===== src/rtl/timer_cmp_pkg.sv =====
// Shared constants for the timer compare/interrupt stage: register map,
// CTRL/STATUS bit positions and the compare FSM state encoding.
package timer_cmp_pkg;

   localparam logic [1:0] ADDR_CTRL   = 2'd0;
   localparam logic [1:0] ADDR_CMP    = 2'd1;
   localparam logic [1:0] ADDR_PERIOD = 2'd2;
   localparam logic [1:0] ADDR_STATUS = 2'd3;

   localparam int CTRL_EN       = 0;
   localparam int CTRL_PERIODIC = 1;
   localparam int CTRL_IE       = 2;

   localparam int STS_PEND     = 0;
   localparam int STS_OVR      = 1;
   localparam int STS_MCNT_LSB = 8;
   localparam int STS_MCNT_CLR = 31;

   typedef enum logic [1:0] {
      ST_IDLE  = 2'd0,
      ST_ARMED = 2'd1,
      ST_FIRED = 2'd2
   } cmp_state_e;

endpackage


===== src/rtl/timer_cmp_irq.sv =====
// Compares the free-running timer count against a programmable deadline and
// raises a level interrupt; periodic mode advances the deadline in place.
module timer_cmp_irq
   import timer_cmp_pkg::*;
#(
   parameter int DATA_W = 32,
   parameter int MCNT_W = 8
) (
   input  logic              clock,
   input  logic              resetn,
   input  logic [1:0]        address,
   input  logic [DATA_W-1:0] writedata,
   input  logic              write,
   input  logic              read,
   input  logic              chipselect,
   output logic [DATA_W-1:0] readdata,
   output logic              waitrequest,
   input  logic [DATA_W-1:0] count_in,
   output logic              irq
);

   localparam logic [MCNT_W-1:0] MCNT_MAX = {MCNT_W{1'b1}};
   localparam logic [MCNT_W-1:0] MCNT_ONE = {{(MCNT_W-1){1'b0}}, 1'b1};

   cmp_state_e        r_state, w_state_nxt;
   logic              r_en, r_per, r_ie, r_pend, r_ovr, r_irq;
   logic [DATA_W-1:0] r_cmp, r_period;
   logic [MCNT_W-1:0] r_mcnt;

   logic              w_wr, w_wr_ctrl, w_wr_cmp, w_wr_period, w_wr_status;
   logic              w_en_off, w_hit, w_reload, w_pend_clr;
   logic              w_en_nxt, w_per_nxt, w_ie_nxt, w_pend_nxt, w_ovr_nxt;
   logic [DATA_W-1:0] w_diff, w_cmp_nxt, w_period_nxt, w_ctrl, w_status, w_rsel;
   logic [MCNT_W-1:0] w_mcnt_base, w_mcnt_nxt;

   assign w_wr        = write & chipselect;
   assign w_wr_ctrl   = w_wr & (address == ADDR_CTRL);
   assign w_wr_cmp    = w_wr & (address == ADDR_CMP);
   assign w_wr_period = w_wr & (address == ADDR_PERIOD);
   assign w_wr_status = w_wr & (address == ADDR_STATUS);
   assign w_en_off    = w_wr_ctrl & ~writedata[CTRL_EN];

   // Wrap-safe compare: the deadline is reached once count - cmp is non-negative.
   assign w_diff = count_in - r_cmp;
   assign w_hit  = (r_state == ST_ARMED) & ~w_diff[DATA_W-1]
                 & ~w_wr_cmp & ~w_wr_period & ~w_en_off;
   assign w_reload   = w_hit & r_per & (r_period != {DATA_W{1'b0}});
   assign w_pend_clr = w_wr_status & writedata[STS_PEND];

   // Next values of all architectural registers, including the FSM.
   always_comb begin
      w_state_nxt  = r_state;
      w_en_nxt     = w_wr_ctrl ? writedata[CTRL_EN]       : r_en;
      w_per_nxt    = w_wr_ctrl ? writedata[CTRL_PERIODIC] : r_per;
      w_ie_nxt     = w_wr_ctrl ? writedata[CTRL_IE]       : r_ie;
      w_period_nxt = w_wr_period ? writedata : r_period;
      w_cmp_nxt    = w_wr_cmp ? writedata : (w_reload ? r_cmp + r_period : r_cmp);
      w_pend_nxt   = w_hit | (r_pend & ~w_pend_clr);
      w_ovr_nxt    = (w_hit & r_pend & ~w_pend_clr)
                   | (r_ovr & ~(w_wr_status & writedata[STS_OVR]));
      w_mcnt_base  = (w_wr_status & writedata[STS_MCNT_CLR]) ? {MCNT_W{1'b0}} : r_mcnt;
      w_mcnt_nxt   = (w_hit && (w_mcnt_base != MCNT_MAX)) ? w_mcnt_base + MCNT_ONE
                                                          : w_mcnt_base;
      case (r_state)
         ST_IDLE: begin
            if (w_wr_ctrl & writedata[CTRL_EN]) w_state_nxt = ST_ARMED;
            else                                w_state_nxt = ST_IDLE;
         end
         ST_ARMED: begin
            if (w_en_off)                w_state_nxt = ST_IDLE;
            else if (w_hit & ~w_reload)  w_state_nxt = ST_FIRED;
            else                         w_state_nxt = ST_ARMED;
         end
         ST_FIRED: begin
            if (w_en_off)             w_state_nxt = ST_IDLE;
            else if (w_wr_cmp & r_en) w_state_nxt = ST_ARMED;
            else                      w_state_nxt = ST_FIRED;
         end
         default: w_state_nxt = ST_IDLE;
      endcase
   end

   // Register state update with synchronous active-low reset.
   always_ff @(posedge clock) begin
      if (!resetn) begin
         r_state  <= ST_IDLE;
         r_en     <= 1'b0;
         r_per    <= 1'b0;
         r_ie     <= 1'b0;
         r_cmp    <= {DATA_W{1'b0}};
         r_period <= {DATA_W{1'b0}};
         r_pend   <= 1'b0;
         r_ovr    <= 1'b0;
         r_mcnt   <= {MCNT_W{1'b0}};
         r_irq    <= 1'b0;
      end else begin
         r_state  <= w_state_nxt;
         r_en     <= w_en_nxt;
         r_per    <= w_per_nxt;
         r_ie     <= w_ie_nxt;
         r_cmp    <= w_cmp_nxt;
         r_period <= w_period_nxt;
         r_pend   <= w_pend_nxt;
         r_ovr    <= w_ovr_nxt;
         r_mcnt   <= w_mcnt_nxt;
         r_irq    <= w_pend_nxt & w_ie_nxt;
      end
   end

   // Register read mux; unused bits read as zero.
   always_comb begin
      w_ctrl                          = {DATA_W{1'b0}};
      w_ctrl[CTRL_EN]                 = r_en;
      w_ctrl[CTRL_PERIODIC]           = r_per;
      w_ctrl[CTRL_IE]                 = r_ie;
      w_status                        = {DATA_W{1'b0}};
      w_status[STS_PEND]              = r_pend;
      w_status[STS_OVR]               = r_ovr;
      w_status[STS_MCNT_LSB +: MCNT_W] = r_mcnt;
      case (address)
         ADDR_CTRL:   w_rsel = w_ctrl;
         ADDR_CMP:    w_rsel = r_cmp;
         ADDR_PERIOD: w_rsel = r_period;
         ADDR_STATUS: w_rsel = w_status;
         default:     w_rsel = {DATA_W{1'b0}};
      endcase
   end

   assign readdata    = (read & chipselect) ? w_rsel : {DATA_W{1'b0}};
   assign waitrequest = 1'b0;
   assign irq         = r_irq;

endmodule


===== config.mk =====
export PLATFORM = asap7
export DESIGN_NAME = timer_cmp_irq
export DESIGN_NICKNAME = d
export VERILOG_FILES = /design/src/rtl/timer_cmp_pkg.sv /design/src/rtl/timer_cmp_irq.sv
export SDC_FILE = /design/constraint.sdc
export NUM_CORES = 1
export LEC_CHECK = 0
export ABC_AREA = 1
export CELL_PAD_IN_SITES_DETAIL_PLACEMENT = 0
export CELL_PAD_IN_SITES_GLOBAL_PLACEMENT = 2
export CORE_ASPECT_RATIO = 2
export CORE_MARGIN = 2
export CORE_UTILIZATION = 41
export CORNER = TC
export CTS_CLUSTER_DIAMETER = 15
export DETAILED_ROUTE_END_ITERATION = 8
export DONT_BUFFER_PORTS = 1
export PLACE_DENSITY_LB_ADDON = 0.1
export SLEW_MARGIN = 25
export SYNTH_ARGS = -nofsm -noshare
export SYNTH_HDL_FRONTEND = slang
export SYNTH_SLANG_ARGS = --single-unit

===== constraint.sdc =====
# times in ps, capacitances in fF
create_clock -name clock -period 469 [get_ports clock]
set_clock_uncertainty 20 [all_clocks]
set_input_delay 93.8 -clock clock [delete_from_list [all_inputs] [get_ports clock]]
set_output_delay 93.8 -clock clock [all_outputs]
set_load 10 [all_outputs]

# Yosys cells after proc, flatten, opt, wreduce, memory -nomap -nowiden
# Index checks and enable logic that the tools add are counted.
# totals
ff_bits	80
inputBits	71
output_inout_bits	34
elab_cells	71
# op_classes
n_addsub	3
eq_ne	6
n_mux	13
n_bitwise	34
n_reduce_logical	5
# op_table
op	n
$pmux 32 s4	1
$mux 32	3
$add 32x32->32	1
$reduce_bool 32->1	1
$sub 32x32->32	1
$and 1x1->1	24
$mux 8	2
$add 8x1->8 const B	1
$mux 2	4
$ne 8x8->1 const B	1
$not 1->1	8
$eq 2x2->1 const B	3
$pmux 2 s3	1
$eq 2x1->1 const B	2
$logic_not 2->1	2
$mux 1	2
$or 1x1->1	2
$reduce_bool 2->1	1
$logic_and 1x1->1	1

# Logic depth before layout (Yosys ltp)
# Gate-level depths: netlist of the first run.
# depth
ltp_word	13
mapped_depth	15

# Least setup slack after synthesis of the first run
# OpenSTA, ideal clock, no wires.
# synth_path
path_type	input port to flip-flop
startpoint	in chipselect
endpoint	reg r_cmp[10]
arrival_ps	362.4
required_time_ps	427.5
slack_ps	65.2
path_stages	12
n_path_buf	3
cell_sequence	NAND2x2 -> INVx1 -> BUFx3 -> AND2x2 -> OR5x1 -> INVx1 -> OAI21x1 -> OAI21x1 -> BUFx3 -> BUFx6f -> NAND2x1 -> AOI21x1
# synth_between
elab_chain_cells	9
word_cells_on_any_way	15
# synth_rtl
item	line	text
from (decl)	timer_cmp_irq.sv:15	input logic chipselect,
$and 1x1->1 *	timer_cmp_irq.sv:36	assign w_wr = write & chipselect;
$and 1x1->1	timer_cmp_irq.sv:38	assign w_wr_cmp = w_wr & (address == ADDR_CMP);
$not 1->1	timer_cmp_irq.sv:46	& ~w_wr_cmp & ~w_wr_period & ~w_en_off;
$and 1x1->1 (3 in series)	timer_cmp_irq.sv:46	
$and 1x1->1 (2 in series)	timer_cmp_irq.sv:47	assign w_reload = w_hit & r_per & (r_period != {DATA_W{1'b0}});
$reduce_bool 2->1 (no source line)	--	
to (signal assigned)	timer_cmp_irq.sv:90	r_cmp <= {DATA_W{1'b0}};
to (signal assigned)	timer_cmp_irq.sv:101	r_cmp <= w_cmp_nxt;
to (decl)	timer_cmp_irq.sv:27	logic [DATA_W-1:0] r_cmp, r_period;
# Every way passes the cells marked *; elsewhere a longest branch is shown, timed or not.
# A chain may end at the register's enable or synchronous reset.

# Worst setup path in the final report of the first run
# layout_path
startpoint	reg r_cmp[10]
endpoint	reg r_cmp[17]
# layout_between
elab_chain_cells	9
word_cells_on_any_way	12
# layout_rtl
item	line	text
$sub 32x32->32	timer_cmp_irq.sv:44	assign w_diff = count_in - r_cmp;
$not 1->1	timer_cmp_irq.sv:45	assign w_hit = (r_state == ST_ARMED) & ~w_diff[DATA_W-1]
$and 1x1->1	timer_cmp_irq.sv:45	
$and 1x1->1 (3 in series)	timer_cmp_irq.sv:46	
$and 1x1->1 (2 in series)	timer_cmp_irq.sv:47	
$reduce_bool 2->1 (no source line)	--	
# Parallel ways exist; a longest one is shown, timed or not. The select of a mux whose other input is x is not followed.

==> out/summary.txt, run 1 <==
status: finished clean
Final Hold Vio Count: 0
setup ws final: 45.8 ps
maximum vdd drop: 2.16 mV
global route overflow: 0
startpoint types: flop
IO buf count: 0
Total GRT Usage: 9.56%
fillers: 1770
critical path class: flop to flop
Root Driver: BUFx8
WP data required: 492 ps
Ports: 105
M4 Use GR: 3.47%
part of the Yosys area used for sequential elements: 18.8%
Final Net Count: 1163
Core ar.: 297 µm²
post_cts resized: 0
leakage: 0.121 µW
WL/cell: 2.90 µm
reg-to-reg endpoint: r_cmp[17]
share of cells above drive strength 1: 22.4%
# diodes: 0
largest net degree at the start of global routing: 57
Setup TNS: 0 ps
final WL: 3700 µm
Area Growth Syn to Fin: 5.21%
P per Cell Area: 4020 nW/µm²
Max Transition Viols Final: 0
Placer Congestion: 0.585
First DRT Iteration DRCs: 122
Slew headroom: 49.8%
DRT Pass-1 Iters: 3
DP HPWL: 2930 µm
crit path max fanout: 11
pre-CTS WS: 30.2 ps
critical-path cell list: XOR2x2 -> NAND2x1 -> NOR2x1 -> NAND2x1 -> INVx1 -> OAI21x1 -> AOI21x1 -> NOR3x1 -> OAI21x1 -> OAI21x1 -> BUFx6f -> NAND2x1 -> AOI21x1
Unique masters post-synth: 39
crit share post-route: 90.2%
drc violations: 0
Reg2Reg Setup Slack: 46 ps
Die W: 16.3 µm
post-synthesis simple-gate area fraction: 30.4%
number of clock sinks: 80
Mean Syn Cell Area: 0.112 µm²
largest family of logic cells by synthesized area: simple AND/OR/NAND/NOR gates
via count: 9161
max cap viols: 0
Die H: 28.6 µm
total nets after synthesis: 1181
Starting Density: 41.7%
cell depth of the worst hold path: 1
adder-cell share of the synthesized area: 1.44%
final setup vio count: 0
Avg Vias per Cell: 7.18
crit end category: flop
TritonCTS Buffers: 9
worst-case clock buffer depth: 2
die area: 465 µm²
Worst Path Arrival: 446 ps
first-pass GRT wire length: 5290 µm
CTS H-tree lvls: 3
fmax: 2.36 GHz
Syn. warnings: 1
hold path start: writedata[1]
worst hold path endpoint: r_per
later-pin clock latency in the skew report: 58 ps
Hold Path Class: input port to flop
Critical R2R Launch: r_cmp[10]
XOR/XNOR share of the synthesized area: 12.3%
slowest cell delay on critical path: 78 ps
M3 Use GR: 23.4%
row cnt: 90
post-CTS setup buffers: 0
asr flop ratio synth: 0%
Clock transition at path regs: 18 ps
CTS tree: built
cell area after layout: 130 µm²
placed inst area: 127 µm²
Post-CTS Hold Buffers: 0
antenna viol nets, final: 0
vias in the first global route: 8644
post-synthesis register bit count: 80
Register-to-Register Path Depth: 13
Synth Cell Area: 124 µm²
minimum clock period: 423 ps
dominant synthesized flop cell: DFFHQNx1
slew of the pin with the lowest slew margin: 161 ps
RSZ-0062 raised after global routing: no
crit path max-delay cell type: DFFHQNx1
M2 usage: 16.6%
busiest grt layer: M3
post-layout util: 43.9%
Post-Synthesis Cells: 1109
complex-gate fraction of the synthesized area: 27.1%
==> per-stage QoR <==
step | power [µW] | std cells | hold slack, ps
6_report | 524 | 1276 | 23.0
5_1_grt | 537 | 1276 | 18.5
4_1_cts | 526 | 1276 | 20.1
3_5_place_dp | 314 | 1260 | 51.4
3_3_place_gp | 314 | 1260 | 51.9
2_1_floorplan | 307 | 1109 | 49.7
==> area by class of cell <==
cell class | instances | area (µm²) | share of cell area [%]
repair buffers | 32 | 3.27 | 2.51
well taps | 180 | 5.25 | 4.03
flip-flops and latches | 80 | 23.3 | 17.9
clock buffers | 15 | 3.09 | 2.37
clock inverters | 1 | 0.0729 | 0.0560
multi-input cells | 808 | 88.2 | 67.7
inverters | 159 | 6.98 | 5.36
tie cells | 1 | 0.0437 | 0.0336
==> cells in the final DEF (no fill, tap or decap), types with 2 or more instances in the layout <==
cell type,instances
INVx1,157
NAND2x2,6
NAND2x1,141
AND3x1,66
OAI22x1,5
AOI21x1,100
BUFx4f,2
XOR2x2,58
BUFx3,24
AOI22x1,6
XNOR2x2,36
OR4x1,11
BUFx10,2
BUFx24,2
BUFx6f,8
NAND3x1,11
OAI21x1,58
BUFx8,9
DFFHQNx1,80
AO22x1,29
AND2x2,29
INVx2,2
AO21x1,42
OR3x1,33
OA22x2,2
OA21x2,13
OA211x2,35
MAJx2,12
NOR3x1,6
NOR2x1,99
==> registers in the layout, summed over array words and instances (netlist names) <==
name and cells:
r_cmp 32, r_period 32, r_mcnt 8, r_state 2, irq 1, r_en 1
r_ie 1, r_ovr 1, r_pend 1, r_per 1
==> how the worst max path moves through the flow <==
stage,from,endpoint,slack [ps]
after floorplan,chipselect,r_cmp[10],65
after global routing,r_cmp[10],r_cmp[14],29
final,r_cmp[10],r_cmp[17],46
after detailed placement,chipselect,r_mcnt[6],30
after global placement,chipselect,r_mcnt[6],34
after CTS,r_cmp[10],r_cmp[17],48
==> worst max-delay path, delay by kind of cell (launching register included) <==
kind	cells	cell delay, ps
buffers and inverters	2	54
flip-flops	1	78
XOR/XNOR	1	41
AO/OA/AOI/OAI	5	108
AND/OR/NAND/NOR	5	94
==> cell families (layout without fill, tap and decap cells) <==
family | after synthesis | in the layout
XOR/XNOR | 95 | 95
adder cells (fa/ha/maj) | 13 | 13
other | 1 | 1
buffers and inverters | 220 | 207
flip-flops | 80 | 80
AND/OR/NAND/NOR | 408 | 408
AO/OA/AOI/OAI | 292 | 292
==> cells in the mapped netlist, types with 2 or more instances <==
cell type / instances / share of area (%)
NAND2x2: 6 / 0.71
AO21x1: 42 / 3.0
OR3x1: 33 / 2.3
BUFx4f: 2 / 0.19
AO22x1: 29 / 3.1
BUFx3: 9 / 0.64
AOI21x1: 100 / 9.4
OA22x2: 2 / 0.24
BUFx6f: 8 / 0.94
MAJx2: 12 / 1.3
AND2x2: 29 / 2.0
OAI21x1: 58 / 5.5
OR4x1: 11 / 0.91
NAND2x1: 141 / 10
XOR2x2: 58 / 7.5
DFFHQNx1: 80 / 19
OAI22x1: 5 / 0.59
NOR2x1: 99 / 7.0
OA21x2: 13 / 1.1
XNOR2x2: 36 / 4.7
OA211x2: 35 / 3.3
BUFx2: 42 / 2.5
NOR3x1: 6 / 0.78
AOI22x1: 6 / 0.71
INVx1: 158 / 5.6
AND3x1: 66 / 4.7
NAND3x1: 11 / 1.4
==> report_power, final <==
group	internal [µW]	total (µW)	leakage [µW]	switching (µW)
combinational	39.0	93.0	0.0985	53.8
clock	134	218	0.00454	83.5
sequential	208	213	0.0176	5.51
==> metal layers <==
metal	share of wire, %	routed length [µm]
M2	31	1170
M3	58	2150
M4	8.3	306
M5	2.1	77
M6	0	0
M7	0	0
Note: power is estimated with default switching activity, not from simulation.
==> inputs of run 2 (changes only) <==
MAX_ROUTING_LAYER = M5   (was default)
==> out/summary.txt, run 2 (synthesized netlist as in run 1, its figures left out) <==
slew of the pin with the lowest slew margin: 161 ps (+0.584 ps)
fmax: 2.38 GHz (+0.57%)
Reg2Reg Setup Slack: 48 ps (+2 ps)
Worst Path Arrival: 444 ps (-3 ps)
Post-CTS Hold Buffers: 0 (unchanged)
share of total power in sequential cells: 45.4% (+4.7 points)
M4 wire len: 285 µm (-6.9%)
Area Growth Syn to Fin: 4.52%
fillers: 1747 (-1.3%)
area of the multi-input gates: 88.2 µm² (unchanged)
Total GRT Usage: 12.4% (+2.8 points)
crit share post-route: 89.7% (-0.51 points)
first-pass GRT wire length: 5270 µm (-0.40%)
Final Net Count: 1164 (+0.086%)
P_sw: 138 µW (-3.6%)
CTS tree: built
Die W: 16.3 µm (unchanged)
DP Cell Count: 1261 (+0.079%)
WP data required: 492 ps (about the same)
largest net degree at the start of global routing: 57 (unchanged)
Hold Path Class: input port to flop
row cnt: 90 (unchanged)
drc violations: 0 (unchanged)
most frequent cells in the layout: 157 x INVx1, 141 x NAND2x1, 100 x AOI21x1
antenna viol nets, final: 0 (unchanged)
Avg Vias per Cell: 7.17 (-0.19%)
final WL: 3710 µm (about the same)
post_cts resized: 0 (unchanged)
via count: 9144 (-0.19%)
DRT Pass-1 Iters: 3 (unchanged)
die area: 465 µm² (unchanged)
commonest non-fill, non-tap cell in the layout: INVx1
worst-case clock buffer depth: 2 (unchanged)
reg-to-reg endpoint: r_cmp[17]
Setup TNS: 0 ps (unchanged)
status: finished clean
M3 WL post-DR: 2180 µm (+1.1%)
Internal Power: 333 µW (-13%)
Finished Layout Cells: 1276 (unchanged)
startpoint types: flop
TritonCTS Buffers: 9 (unchanged)
First DRT Iteration DRCs: 147 (+20%)
CP Capture Point: r_cmp[17]
total routed wire length on the M2 layer: 1160 µm (-0.34%)
CTS H-tree lvls: 3 (unchanged)
critical path class: flop to flop
Max Transition Viols Final: 0 (unchanged)
sw frac: 29.3% (+2.0 points)
register area: 23.3 µm² (unchanged)
Slew headroom: 49.6% (-0.18 points)
Combinational Power Share: 19.8% (+2.1 points)
Largest regs: r_cmp (32), r_period (32), r_mcnt (8)
DP HPWL: 2940 µm (+0.34%)
IO buf count: 0 (unchanged)
Placer Congestion: 0.672 (+15%)
post-CTS setup buffers: 0 (unchanged)
crit path from: r_cmp[10]
# diodes: 0 (unchanged)
Register-to-Register Path Depth: 13 (unchanged)
global route overflow: 0 (unchanged)
Root Driver: BUFx8
number of clock sinks: 80 (unchanged)
RSZ-0062 raised after global routing: no
crit end category: flop
later-pin clock latency in the skew report: 57 ps (-2 ps)
share of cells above drive strength 1: 22.4% (unchanged)
Starting Density: 41.7% (unchanged)
Ports: 105 (unchanged)
leakage: 0.119 µW (-1.2%)
Final Hold Vio Count: 0 (unchanged)
P per Cell Area: 3640 nW/µm² (-9.6%)
final setup vio count: 0 (unchanged)
maximum vdd drop: 1.36 mV (-37%)
WL/cell: 2.90 µm (about the same)
max cap viols: 0 (unchanged)
Die H: 28.6 µm (unchanged)
Core ar.: 297 µm² (unchanged)
Clock transition at path regs: 18 ps (about the same)
vias in the first global route: 8628 (-0.19%)
Critical R2R Launch: r_cmp[10]
Clk pwr share: 34.8% (-6.7 points)
crit path max fanout: 11 (unchanged)
minimum clock period: 421 ps (-2.40 ps)
-- run 2: power groups by stage --
stage / sequential [µW] / combinational, µW / clock, µW
after floorplan: 220 / 87.3 / 0
after global placement: 221 / 93.2 / 0
after detailed placement: 221 / 93.1 / 0
after CTS: 214 / 93.4 / 165
after global routing: 214 / 96.8 / 172
final: 214 / 93.0 / 164
-- run 2: metrics by stage --
stage / hold WS [ps] / power, µW / area (µm²) / worst slack, ps / utilization (%)
after floorplan: 49.7 / 307 / 124 / 65.2 / -
after global placement: 51.8 / 314 / 127 / 33.1 / 42.9
after detailed placement: 51.9 / 314 / 127 / 29.6 / 42.9
after CTS: 19.4 / 473 / 129 / 46.8 / 43.6
after global routing: 21.8 / 483 / 129 / 30.4 / 43.6
final: 24.0 / 471 / 129 / 48.2 / 43.6
-- run 2: final cells by class --
type	count	area share (%)
clock buffer	13	1.61
clock inverter	2	0.113
inverter	159	5.40
multi-input combinational	808	68.2
sequential	80	18.0
tap	180	4.06
tie	1	0.0338
timing repair buffer	33	2.59
-- run 2: critical path, stage by stage (launching register included) --
cell      delay (ps)
DFFHQNx1          78
XOR2x2            41
NAND2x1           19
NOR2x1            19
NAND2x1           26
INVx1             18
OAI21x1           12
AOI21x1           18
NOR3x1            15
OAI21x1           22
OAI21x1           43
BUFx6f            36
NAND2x1           15
AOI21x1           13
-- run 2: metal layers --
layer	up-vias	part of all wire [%]	track usage, %
M7	-	0	-
M6	0	0	-
M5	0	2.2	1.98
M4	52	7.7	3.04
M3	353	59	23.7
M2	5140	31	16.2
M1	3599	-	-
-- run 2: worst min path at each step --
stage	start	to	depth (start not counted)
finish	resetn	r_cmp[1]	2
global route	writedata[1]	r_per	1
CTS	resetn	r_cmp[1]	2
detailed placement	r_ovr	r_ovr	2
global placement	r_ovr	r_ovr	2
floorplan	r_ovr	r_ovr	2
